### config.mk
export PLATFORM = asap7
export DESIGN_NAME = jtcps1_gfx_bankmap
export DESIGN_NICKNAME = d
export VERILOG_FILES = /design/src/rtl/jtcps1_gfx_bankmap.sv
export SDC_FILE = /design/constraint.sdc
export NUM_CORES = 1
export LEC_CHECK = 0
export CAP_MARGIN = 0
export CORE_UTILIZATION = 49
export CORNER = BC
export DETAILED_ROUTE_END_ITERATION = 16
export DONT_BUFFER_PORTS = 1
export PLACE_DENSITY = 0.76
export SLEW_MARGIN = 10
export SYNTH_ARGS = -nofsm -noshare
export SYNTH_HDL_FRONTEND = slang
export SYNTH_SLANG_ARGS = --single-unit
### constraint.sdc
# times in ps, capacitances in fF
create_clock -name clk -period 220 [get_ports clk]
set_input_delay 22 -clock clk [delete_from_list [all_inputs] [get_ports clk]]
set_output_delay 22 -clock clk [all_outputs]
set_load 1 [all_outputs]
### src/rtl/jtcps1_gfx_bankmap.sv
// Runtime-programmable GFX bank mapper: (layer, tile code) -> bank offset/mask, 2-cycle pipeline.
// Optional miss statistics counter enabled by defining JTCPS1_GFX_BANKMAP_STATS_EN.
module jtcps1_gfx_bankmap #(
  parameter int NBANKS  = 4,
  parameter int BW      = 4,
  parameter int NRANGES = 8,
  parameter int CODEW   = 10
) (
  input  logic                                        clk,
  input  logic                                        rst,
  input  logic                                        enable,
  input  logic [NBANKS*BW-1:0]                        bank_offset,
  input  logic [NBANKS*BW-1:0]                        bank_mask,
  input  logic                                        cfg_we,
  input  logic [$clog2(NRANGES)-1:0]                  cfg_addr,
  input  logic [5+2*CODEW+$clog2(NBANKS)-1:0]         cfg_data,
  input  logic                                        cfg_clr,
  input  logic                                        req,
  input  logic [2:0]                                  layer,
  input  logic [CODEW-1:0]                            cin,
  output logic                                        ack,
  output logic [BW-1:0]                               offset,
  output logic [BW-1:0]                               mask,
  output logic                                        unmapped
`ifdef JTCPS1_GFX_BANKMAP_STATS_EN
  ,
  output logic [15:0]                                 miss_cnt,
  input  logic                                        miss_clr
`endif
);

  localparam int BSEL = $clog2(NBANKS);
  localparam int CFGW = 5 + 2*CODEW + BSEL;

  logic [4:0]       cfg_en;
  logic [CODEW-1:0] cfg_lo;
  logic [CODEW-1:0] cfg_hi;
  logic [BSEL-1:0]  cfg_bank;

  assign cfg_en   = cfg_data[CFGW-1 -: 5];
  assign cfg_lo   = cfg_data[BSEL+2*CODEW-1 -: CODEW];
  assign cfg_hi   = cfg_data[BSEL+CODEW-1 -: CODEW];
  assign cfg_bank = cfg_data[BSEL-1:0];

  // range table
  logic [NRANGES-1:0] valid_q, valid_d;
  logic [4:0]         en_q   [NRANGES];
  logic [4:0]         en_d   [NRANGES];
  logic [CODEW-1:0]   lo_q   [NRANGES];
  logic [CODEW-1:0]   lo_d   [NRANGES];
  logic [CODEW-1:0]   hi_q   [NRANGES];
  logic [CODEW-1:0]   hi_d   [NRANGES];
  logic [BSEL-1:0]    ebank_q[NRANGES];
  logic [BSEL-1:0]    ebank_d[NRANGES];

  always_comb begin
    valid_d = valid_q;
    en_d    = en_q;
    lo_d    = lo_q;
    hi_d    = hi_q;
    ebank_d = ebank_q;
    if (cfg_we) begin
      valid_d[cfg_addr] = 1'b1;
      en_d[cfg_addr]    = cfg_en;
      lo_d[cfg_addr]    = cfg_lo;
      hi_d[cfg_addr]    = cfg_hi;
      ebank_d[cfg_addr] = cfg_bank;
    end
    if (cfg_clr) valid_d = '0;
  end

  // entries pointing past the last bank can only exist for non-power-of-2 NBANKS
  logic [NRANGES-1:0] bank_ok;
  generate
    if ((1 << BSEL) == NBANKS) begin : g_pow2
      assign bank_ok = '1;
    end else begin : g_npow2
      always_comb begin
        bank_ok = '0;
        for (int i = 0; i < NRANGES; i++) bank_ok[i] = (32'(ebank_q[i]) < NBANKS);
      end
    end
  endgenerate

  // stage 1: compare
  logic [4:0]         layer_oh;
  logic [NRANGES-1:0] hit_q, hit_d;
  logic [BSEL-1:0]    s1_bank_q, s1_bank_d;
  logic               acc_q, acc_d;

  always_comb begin
    layer_oh  = 5'd1 << layer;
    hit_d     = '0;
    s1_bank_d = '0;
    acc_d     = req && enable;
    for (int i = 0; i < NRANGES; i++)
      hit_d[i] = valid_q[i] && (|(en_q[i] & layer_oh)) && bank_ok[i] &&
                 (lo_q[i] <= cin) && (cin <= hi_q[i]);
    // winner's bank is captured now so a later table write cannot alter an in-flight lookup
    for (int i = NRANGES-1; i >= 0; i--)
      if (hit_d[i]) s1_bank_d = ebank_q[i];
  end

  // stage 2: select
  logic          ack_q, ack_d;
  logic [BW-1:0] offset_q, offset_d;
  logic [BW-1:0] mask_q, mask_d;
  logic          unmapped_q, unmapped_d;
  logic [BW-1:0] sel_off, sel_mask;

  always_comb begin
    sel_off  = '0;
    sel_mask = '0;
    for (int n = 0; n < NBANKS; n++) begin
      if (s1_bank_q == BSEL'(n)) begin
        sel_off  = bank_offset[n*BW +: BW];
        sel_mask = bank_mask[n*BW +: BW];
      end
    end
    ack_d      = acc_q;
    offset_d   = offset_q;
    mask_d     = mask_q;
    unmapped_d = unmapped_q;
    if (acc_q) begin
      if (|hit_q) begin
        offset_d   = sel_off;
        mask_d     = sel_mask;
        unmapped_d = 1'b0;
      end else begin
        offset_d   = '0;
        mask_d     = '1;
        unmapped_d = 1'b1;
      end
    end
  end

  always_ff @(posedge clk) begin
    if (rst) begin
      valid_q    <= '0;
      hit_q      <= '0;
      s1_bank_q  <= '0;
      acc_q      <= 1'b0;
      ack_q      <= 1'b0;
      offset_q   <= '0;
      mask_q     <= '0;
      unmapped_q <= 1'b1;
    end else begin
      valid_q    <= valid_d;
      hit_q      <= hit_d;
      s1_bank_q  <= s1_bank_d;
      acc_q      <= acc_d;
      ack_q      <= ack_d;
      offset_q   <= offset_d;
      mask_q     <= mask_d;
      unmapped_q <= unmapped_d;
    end
  end

  // entry fields carry no reset; the valid bits alone qualify them
  always_ff @(posedge clk) begin
    en_q    <= en_d;
    lo_q    <= lo_d;
    hi_q    <= hi_d;
    ebank_q <= ebank_d;
  end

  assign ack      = ack_q;
  assign offset   = offset_q;
  assign mask     = mask_q;
  assign unmapped = unmapped_q;

`ifdef JTCPS1_GFX_BANKMAP_STATS_EN
  logic [15:0] miss_cnt_q, miss_cnt_d;

  always_comb begin
    miss_cnt_d = miss_cnt_q;
    if (miss_clr)
      miss_cnt_d = '0;
    else if (ack_d && unmapped_d && (miss_cnt_q != 16'hFFFF))
      miss_cnt_d = miss_cnt_q + 16'd1;
  end

  always_ff @(posedge clk) begin
    if (rst) miss_cnt_q <= '0;
    else     miss_cnt_q <= miss_cnt_d;
  end

  assign miss_cnt = miss_cnt_q;
`endif

endmodule

Yosys cells after proc, flatten, opt, wreduce, memory -nomap -nowiden
Index checks and enable logic that the tools add are counted.
{ "totals": {"in_bits": 81, "latch_bits": 0, "ff_bits": 245, "word_cells": 143, "mem_bits_ro": 0, "ramBits": 0, "memories": 0} }
{ "op_classes": {"mul": 0, "muxes": 31, "shift": 1, "n_lt_le_gt_ge": 20, "bitwise": 10, "n_reduce_logical": 38, "n_div": 0, "add_sub_neg": 0, "n_eq_ne": 3} }
{ "op_table": {"columns": ["op", "count"], "rows": [
  ["$bwmux W80", 2],
  ["$le A10 B10 Y1", 16],
  ["$and A5 B5 Y5", 8],
  ["$bwmux W40", 1],
  ["$mux W4", 10],
  ["$reduce_or A5 Y1", 8],
  ["$demux W10 S3", 1],
  ["$logic_and A1 B1 Y1", 27],
  ["$mux W2", 9],
  ["$bwmux W16", 1],
  ["$demux W5 S3", 1],
  ["$mux W10", 1],
  ["$or A8 B8 Y8", 1],
  ["$reduce_or A8 Y1", 1],
  ["$demux W2 S3", 1],
  ["$mux W5", 1],
  ["$shl A1 B3 Y5 const A", 1],
  ["$eq A2 B2 Y1 const B", 2],
  ["$ge A4 B4 Y1 const B", 1],
  ["$lt A3 B4 Y1 const B", 1],
  ["$lt A4 B1 Y1 const B", 1],
  ["$not A3 Y4", 1],
  ["$demux W1 S3", 1],
  ["$ge A3 B1 Y1 const B", 1],
  ["other kinds (4)", 5]
]} }

Logic depth before layout (Yosys ltp)
Gate-level depths: netlist of the first run.
{ "logic_depth": {"word_depth": 14, "ltp_mapped": 11, "depth_no_buf": 8} }

Worst setup path before layout of the first run
No wires, ideal clock.
{ "synth_path": {"kind": "flip-flop to flip-flop", "from": "register hi_q[29] (netlist name)", "to": "register s1_bank_q[0]", "period_less_slack_ps": 248.4, "arrival_ps": 233.2, "path_stages_with_launch": 10, "slack_ps": -28.4, "required_ps": 204.8, "path_cell_list": "DFFHQNx1 > XOR2x2 > AND5x2 > AND5x2 > OR4x1 > AO221x1 > BUFx6f > AND4x1 > AO221x1 > AO31x2"} }
{ "synth_between": {"elab_chain_cells": 8} }
{ "synth_lines": {"columns": ["item", "line", "source"], "rows": [
  ["from (decl)", "51", "logic [CODEW-1:0] hi_q [NRANGES];"],
  ["from (signal assigned)", "163", "hi_q <= hi_d;"],
  ["$le A10 B10 Y1", "98", "(lo_q[i] <= cin) && (cin <= hi_q[i]);"],
  ["$logic_and A1 B1 Y1", "98", null],
  ["$mux W2 (6 in a row)", "101", "if (hit_d[i]) s1_bank_d = ebank_q[i];"],
  ["to (signal assigned)", "150", "s1_bank_q <= s1_bank_d;"],
  ["to (decl)", "88", "logic [BSEL-1:0] s1_bank_q, s1_bank_d;"]
]} }
Every way passes these cells.
A chain may end at the register's enable or synchronous reset.

Worst setup path in the final report of the first run
{ "layout_path": {"from": "register hi_q[52] (netlist name)", "to": "register s1_bank_q[1]"} }
{ "layout_between": {"elab_chain_cells": 5} }
{ "layout_lines": {"columns": ["item", "line"], "rows": [
  ["$le A10 B10 Y1", "98"],
  ["$logic_and A1 B1 Y1", "98"],
  ["$mux W2 (3 in a row)", "101"]
]} }
Every way passes these cells.

==> impl_results.md, run 1 <==
* Max Buffers Root-to-Sink at 3
* Post-route ant nets at 0
* Synthesized flop and latch total at between 200 and 250
* Avg Inst Size Synth at approximately 0.13 µm²
* Arr. time, crit path at between 300 and 400 ps
* Syn Nets at between 1,500 and 2,000
* FMAX at a little under 4000 MHz
* Layout Skew at 5.193 ps
* Crit. End Element: register
* Post-route DRC at 0
* Synth area leader: DFFHQNx1
* Sequential share of power at between 40% and 50%
* GRT M3 Usage at 23.27%
* Fraction of registers with async set/reset at 0%
* Mapped Area at 190.6 µm²
* Outcome: finished, violations left
* First-pass GRT wire length at between 6000 and 7000 µm
* Final core utilization at between 50 and 60%
* Synth Instances at approximately 1,400
* VDD IR max at 7188 µV
* Final instance area at ~230 µm²
* Period utilization at 115.2%
* Hold Crit Class: input port to register
* Die Y-Extent at between 20 and 25 µm
* Hold Fails Final Rpt at 0
* Failing checks: negative setup slack
* M2 Resource Use GR at roughly 26%
* Share of the synthesized area in the top cell type at approximately 37%
* Root Driver: BUFx4
* Startpoint Class: register
* Worst Setup EP: s1_bank_q[1]
* Die area at 471.9 µm²
* CP cell instances: BUFx3, OAI22x1, OA211x2, OA211x2, OR3x1, AND3x1, AO221x1, AO221x1, AO31x2
* Clk pin slew, worst setup/hold paths at around 13 ps
* M4 usage at approximately 1.8%
* Reg-to-reg critical path endpoint: s1_bank_q[1]
* Crit path from: hi_q[52]
* Fraction of layout cells with a size suffix above 1 at between 40 and 50%
* CP Max Fanout at 5
* Fin nets at 1,843
* Relative slew margins at around 68%
* Combinational power share at about a third
* CP required at between 200 and 300 ps
* Final wirelength at between 4000 and 5000 µm
* Clk Latency, worst-skew pair at approximately 76 ps
* HPWL after DPL at 2744 µm
* Worst Path Class, Setup: register to register
* Via/cell ratio at ~7.5
* Gr usage total at around 11%
* Placed instance area at slightly above 200 µm²
* Area growth from synthesis to layout at 18.60%
* R2r worst-path depth at 9
* DR vias at 14,366
* Wire length per cell at between 2 and 2.5 µm
* Final Worst Setup Slack at -33.48 ps
* Num ports at ~90
* Worst slew pin tran at between 100 and 150 ps
* Pins Over Slew Limit at 0
* Largest net degree at the start of global routing at 45
* Die Wd at roughly 22 µm
* Yosys Warn Count at 1
* Setup-failing EPs final at 3
* Starting density of the core at 49.89%
* Drt first-iter violations at a little under 400
* P_leak at 142.9 nW
* Sink Count at about 250
* Clock share of power at 23.1%
* Dominant synthesized flop cell: DFFHQNx1
* N_diodes at 0
* RSZ-0062 raised after global routing: true
* Seq/Total Area, Yosys at ~37%
* Sw Ratio at between 20 and 30%
* Port Buffers at 0
* Worst Hold Slack at about 5.7 ps
* DRT Pass-1 Iters at 4
* Core Rows at about 70
* Critical path's largest stage delay at 47 ps
* Final worst path period need at 253.5 ps
* Gr busiest metal: M2
* Max Cap Violations at 0
* Core area at 382.1 µm²
* Crit path max-delay cell type: DFFHQNx1
* Largest cells by area after synthesis: DFFHQNx1 (37%), AO21x1 (12%), NOR2x1 (11%)
* Reg2reg start: hi_q[52]
* Htree depth at 1
* Sw Pwr at approximately 1.6 mW
* Distinct cells, synth at 42
* TritonCTS clock tree: done
* Vias in the first global route at 13,383
* Int Pwr at 4.191 mW
* FF-to-FF setup slack at -33 ps
* Placer Congestion at about 0.57
* PD cells at around 26,000 nW/µm²
* Gr ovfl total at 0
* CTS buffer count at 28
synthesized netlist by cell type, types with 22 or more instances:
library cell  count
DFFHQNx1        245
NAND2x1          36
OA21x2           33
OA211x2          53
AND2x2           38
BUFx2            71
INVx1            54
XOR2x2           45
XNOR2x2          38
NOR2x1          241
OR3x1            27
OR2x2            30
AO21x1          255
AO22x1           22
worst min-delay path by stage:
stage	start	endpoint	cells past startpoint
after global routing	cfg_data[0]	ebank_q[8]	5
final	cfg_data[1]	ebank_q[7]	5
after floorplan	req	acc_q	1
after global placement	rst	ack	1
after detailed placement	rst	ack	1
after CTS	enable	acc_q	6
sequential cells by signal, indices dropped and copies added, names as in the netlist:
| name | cells |
|---|---|
| acc_q | 1 |
| ack | 1 |
| ebank_q | 16 |
| en_q | 40 |
| hi_q | 80 |
| hit_q | 8 |
| lo_q | 80 |
| mask | 4 |
| offset | 4 |
| s1_bank_q | 2 |
| unmapped | 1 |
| valid_q | 8 |
worst max-delay path: cells and delay by family (launching register included):
kind,cells,cell delay [ps]
and+or+nand+nor,2,57
AOI/OAI and AO/OA,6,119
DFF,1,47
buffers and inverters,1,19
metal layers:
metal	vias to the layer above	routed length (µm)
M2	7788	1622
M7	-	0
M5	4	103
M6	0	2
M1	5651	-
M4	84	470
M3	839	2178
layout make-up:
type	instances	area [µm²]
multi-input combinational	1021	108.4
inverter	55	2.420
tap	144	4.199
timing repair buffer	411	32.88
fill	1801	156.0
clock buffer	50	6.780
sequential	245	71.44
power by group through the flow:
stage | clock [mW] | combinational (mW) | sequential (mW)
2_1_floorplan | 0 | 1.36 | 2.58
3_3_place_gp | 0 | 1.73 | 2.53
6_report | 1.34 | 1.97 | 2.49
5_1_grt | 1.40 | 2.04 | 2.51
3_5_place_dp | 0 | 1.74 | 2.53
4_1_cts | 1.34 | 1.95 | 2.49
placed cells by master (no fill, tap or decap), types with 6 or more instances in the layout:
cell / instances
OR3x1: 27
MAJx2: 18
OA211x2: 53
AO21x1: 255
NAND2x1: 36
NOR2x1: 241
XNOR2x2: 38
BUFx2: 251
BUFx3: 165
AND2x2: 38
AND4x1: 15
BUFx4f: 9
OR5x1: 7
OAI21x1: 14
XOR2x2: 45
AO221x1: 12
AND4x2: 6
OA21x2: 33
INVx1: 54
AOI22x1: 10
AND3x1: 15
AOI21x1: 8
OA222x2: 6
BUFx6f: 7
AOI211x1: 6
DFFHQNx1: 245
OA22x2: 21
OR4x1: 16
OAI22x1: 17
BUFx8: 26
OR2x2: 30
AO22x1: 21
repair_timing:
| item | CTS | global route |
|---|---|---|
| setup buffers | 1 | 1 |
| endpoints found under the setup margin | 3 | 4 |
| pin swaps | 6 | 5 |
| resized for setup | 2 | 3 |
| endpoints found under the hold margin | 245 | 1 |
| hold buffers | 238 | 1 |
kinds of logic after synthesis:
group | count (synthesis) | share of synthesized area (%)
AOI/OAI and AO/OA | 470 | 26.69
xor gates and xnor gates | 86 | 7.259
adders and majority gates | 18 | 1.239
buffers and inverters | 158 | 5.836
DFF | 245 | 37.48
and+or+nand+nor | 447 | 21.50
per-stage QoR:
stage / TNS, ps / setup slack (ps) / power (mW) / instances
after detailed placement: -90.13 / -39.89 / 4.276 / 1635
after global routing: -83.29 / -35.50 / 5.942 / 1926
after global placement: -76.82 / -35.58 / 4.255 / 1635
final: -72.81 / -33.48 / 5.795 / 1926
after CTS: -73.00 / -33.77 / 5.776 / 1924
after floorplan: -53.73 / -27.26 / 3.940 / 1424
Note: power is estimated with default switching activity, not from simulation.
==> run 2, diff against run 1 <==
--- a/config.mk
+++ b/config.mk
@@ -5,6 +5,7 @@
 export SDC_FILE = /design/constraint.sdc
 export NUM_CORES = 1
 export LEC_CHECK = 0
+export ABC_AREA = 1
 export CAP_MARGIN = 0
 export CORE_UTILIZATION = 49
 export CORNER = BC
==> impl_results.md, run 2 <==
* Layout Skew at between 9 and 10 ps
* Post-route total power at between 5 and 6 mW
* Die Wd at 22.59 µm
* Pins Over Slew Limit at 0
* Avg Inst Size Synth at 0.1234 µm²
* Most frequent cells after synthesis: DFFHQNx1 (245), AO21x1 (236), NOR2x1 (222)
* M3 wire len at between 2000 and 2500 µm
* N_diodes at 0
* HPWL after DPL at approximately 3400 µm
* Setup-failing EPs final at 4
* Kind of cell adding the most delay to the critical path: simple AND/OR/NAND/NOR gates
* Critical path's largest stage delay at 45 ps
* Seq/Total Area, Yosys at about a third
* Wire length on M2 at 1740 µm
* Max Cap Violations at 0
* CTS buffer count at 30
* Pre-CTS setup slack at -6.371 ps
* Max Buffers Root-to-Sink at 3
* Final wirelength at ~5000 µm
* Count leader, synth: DFFHQNx1
* Gr usage total at about an eighth
* PD cells at approximately 25,000 nW/µm²
* Clk pin slew, worst setup/hold paths at 13 ps
* Clk Latency, worst-skew pair at between 80 and 90 ps
* Die area at about 510 µm²
* Share of the synthesized area in the top cell type at 34.39%
* Fin nets at between 2,000 and 2,500
* Largest cells by area after synthesis: DFFHQNx1 (34%), AO21x1 (9.9%), NOR2x1 (9.3%)
* Outcome: finished, violations left
* VDD IR max at 9548 µV
* Sink Count at 245
* Relative slew margins at 63.25%
* CP required at ~280 ps
* Worst slew pin tran at approximately 120 ps
* Largest net degree at the start of global routing at 37
* Synth area leader: DFFHQNx1
* Final worst path period need at about 230 ps
* Drt first-iter violations at roughly 350
* CP Max Fanout at 5
* First-pass GRT wire length at roughly 7700 µm
* Failing checks: negative setup slack
* Final Worst Setup Slack at -11.65 ps
* Arr. time, crit path at ~300 ps
* Period utilization at 105.3%
* CP Buf/Inv Count at 1
* Placer Congestion at roughly 0.6
* Dominant synthesized flop cell: DFFHQNx1
* Biggest regs: hi_q (80), lo_q (80), en_q (40)
* WL M4 at 674 µm
* Worst Path Class, Setup: register to register
* Fraction of registers with async set/reset at 0%
* Synthesized flop and latch total at between 200 and 250
* Distinct cells, synth at 36
* Htree depth at 1
* Root Driver: BUFx4
* Placed insts at approximately 1,900
* Die Y-Extent at roughly 23 µm
* Final instance area at ~240 µm²
* Port Buffers at 0
* Via/cell ratio at around 7.4
* Post-route DRC at 0
* Mapped Area at a little over 200 µm²
* Hold Fails Final Rpt at 0
* Starting density of the core at about half
* RSZ-0062 raised after global routing: true
* Fraction of layout cells with a size suffix above 1 at between 30% and 40%
* Num ports at between 90 and 100
* Post-route ant nets at 0
* Core Rows at 75
* DRT Pass-1 Iters at 4
* Syn Nets at about 1,800
* Final setup TNS at -21.82 ps
* CP cell instances: INVx1, AOI22x1, AND4x1, AND3x1, NAND2x1, NAND3x1, NOR2x2, AOI21x1, OAI21x1, AOI21x1
* Gr ovfl total at 0
* P_leak at 153.5 nW
* Synth Instances at about 1,700
* TritonCTS clock tree: done
* Most frequent cells in the layout: BUFx2 (247), DFFHQNx1 (245), AO21x1 (236)
* Core area at between 400 and 500 µm²
* Wire length per cell at about 2.3 µm
* DR vias at between 15,000 and 20,000
* FMAX at 4317 MHz
* Commonest non-fill, non-tap cell in the layout: BUFx2
* Startpoint Class: register
* Crit. End Element: register
* Area growth from synthesis to layout at 16.08%
* Filler cell count in the final layout at ~2,100
* Most used cell, CP: AOI21x1
* Vias in the first global route at approximately 15,000
* Hold Crit Class: input port to register
* Yosys Warn Count at 1
* Crit path max-delay cell type: DFFHQNx1
* Placed instance area at between 200 and 250 µm²
* Post-Layout Cell Count at roughly 2,200
[run 2: path summary, 6_finish.rpt]
check        slack [ps]  cells past startpoint           end         from
max                 -12                     10  s1_bank_q[0]     lo_q[69]
min                   2                      6      hit_q[6]     layer[0]
max reg2reg         -12                     10  s1_bank_q[0]     lo_q[69]
min reg2reg          45                      3  s1_bank_q[1]  ebank_q[15]
[run 2: kinds of logic after synthesis]
logic type	Yosys count	share of synthesized area (%)
buf+inv	270	7.601
flops	245	34.39
xor+xnor	85	6.562
compound gates	426	21.44
fa+ha+maj	29	1.832
simple gates	629	28.17
[run 2: report_power, final]
group	switching (mW)	total, mW	internal, mW
logic	0.924	2.01	1.09
clock network	0.632	1.52	0.887
registers	0.242	2.42	2.18
[run 2: area by class of cell]
type / instances / area [µm²] / area share [%]
Inverter: 181 / 7.990 / 3.313
Multi-Input combinational cell: 1169 / 120.9 / 50.15
Timing Repair Buffer: 360 / 28.59 / 11.86
Sequential cell: 245 / 71.44 / 29.63
Clock inverter: 1 / 0.1021 / 0.04232
Tap cell: 150 / 4.374 / 1.814
Clock buffer: 50 / 7.713 / 3.198
[run 2: repair_timing]
item / in CTS / in global routing
hold buffers: 233 / 2
endpoints found under the hold margin: 245 / 3
gates resized for setup: 2 / 4
setup buffers: 5 / 4
pin swaps: 12 / 13
endpoints found under the setup margin: 4 / 5
gates cloned: 0 / 0
[run 2: per-layer routing]
metal | up-vias | track usage (%) | part of all wire, %
M5 | 6 | 2.608 | 3.1
M6 | 0 | 0 | 0.080
M2 | 8506 | 27.24 | 35
M1 | 6155 | - | -
M7 | - | 0 | 0
M3 | 1061 | 23.96 | 49
M4 | 142 | 3.327 | 13
[run 2: stage by stage]
step	hold WS, ps	util [%]
2_1_floorplan	22.01	-
3_3_place_gp	18.90	51.74
3_5_place_dp	18.94	51.74
4_1_cts	0.01135	57.86
5_1_grt	0.7354	58.03
6_report	2.276	58.03
[run 2: worst register-to-register path, delay by kind of cell, from the launching register on]
kind	cells	stage delay [ps]
AND/OR/NAND/NOR	5	104
AO/OA/AOI/OAI	4	53
flip-flops	1	45
buffers and inverters	1	14
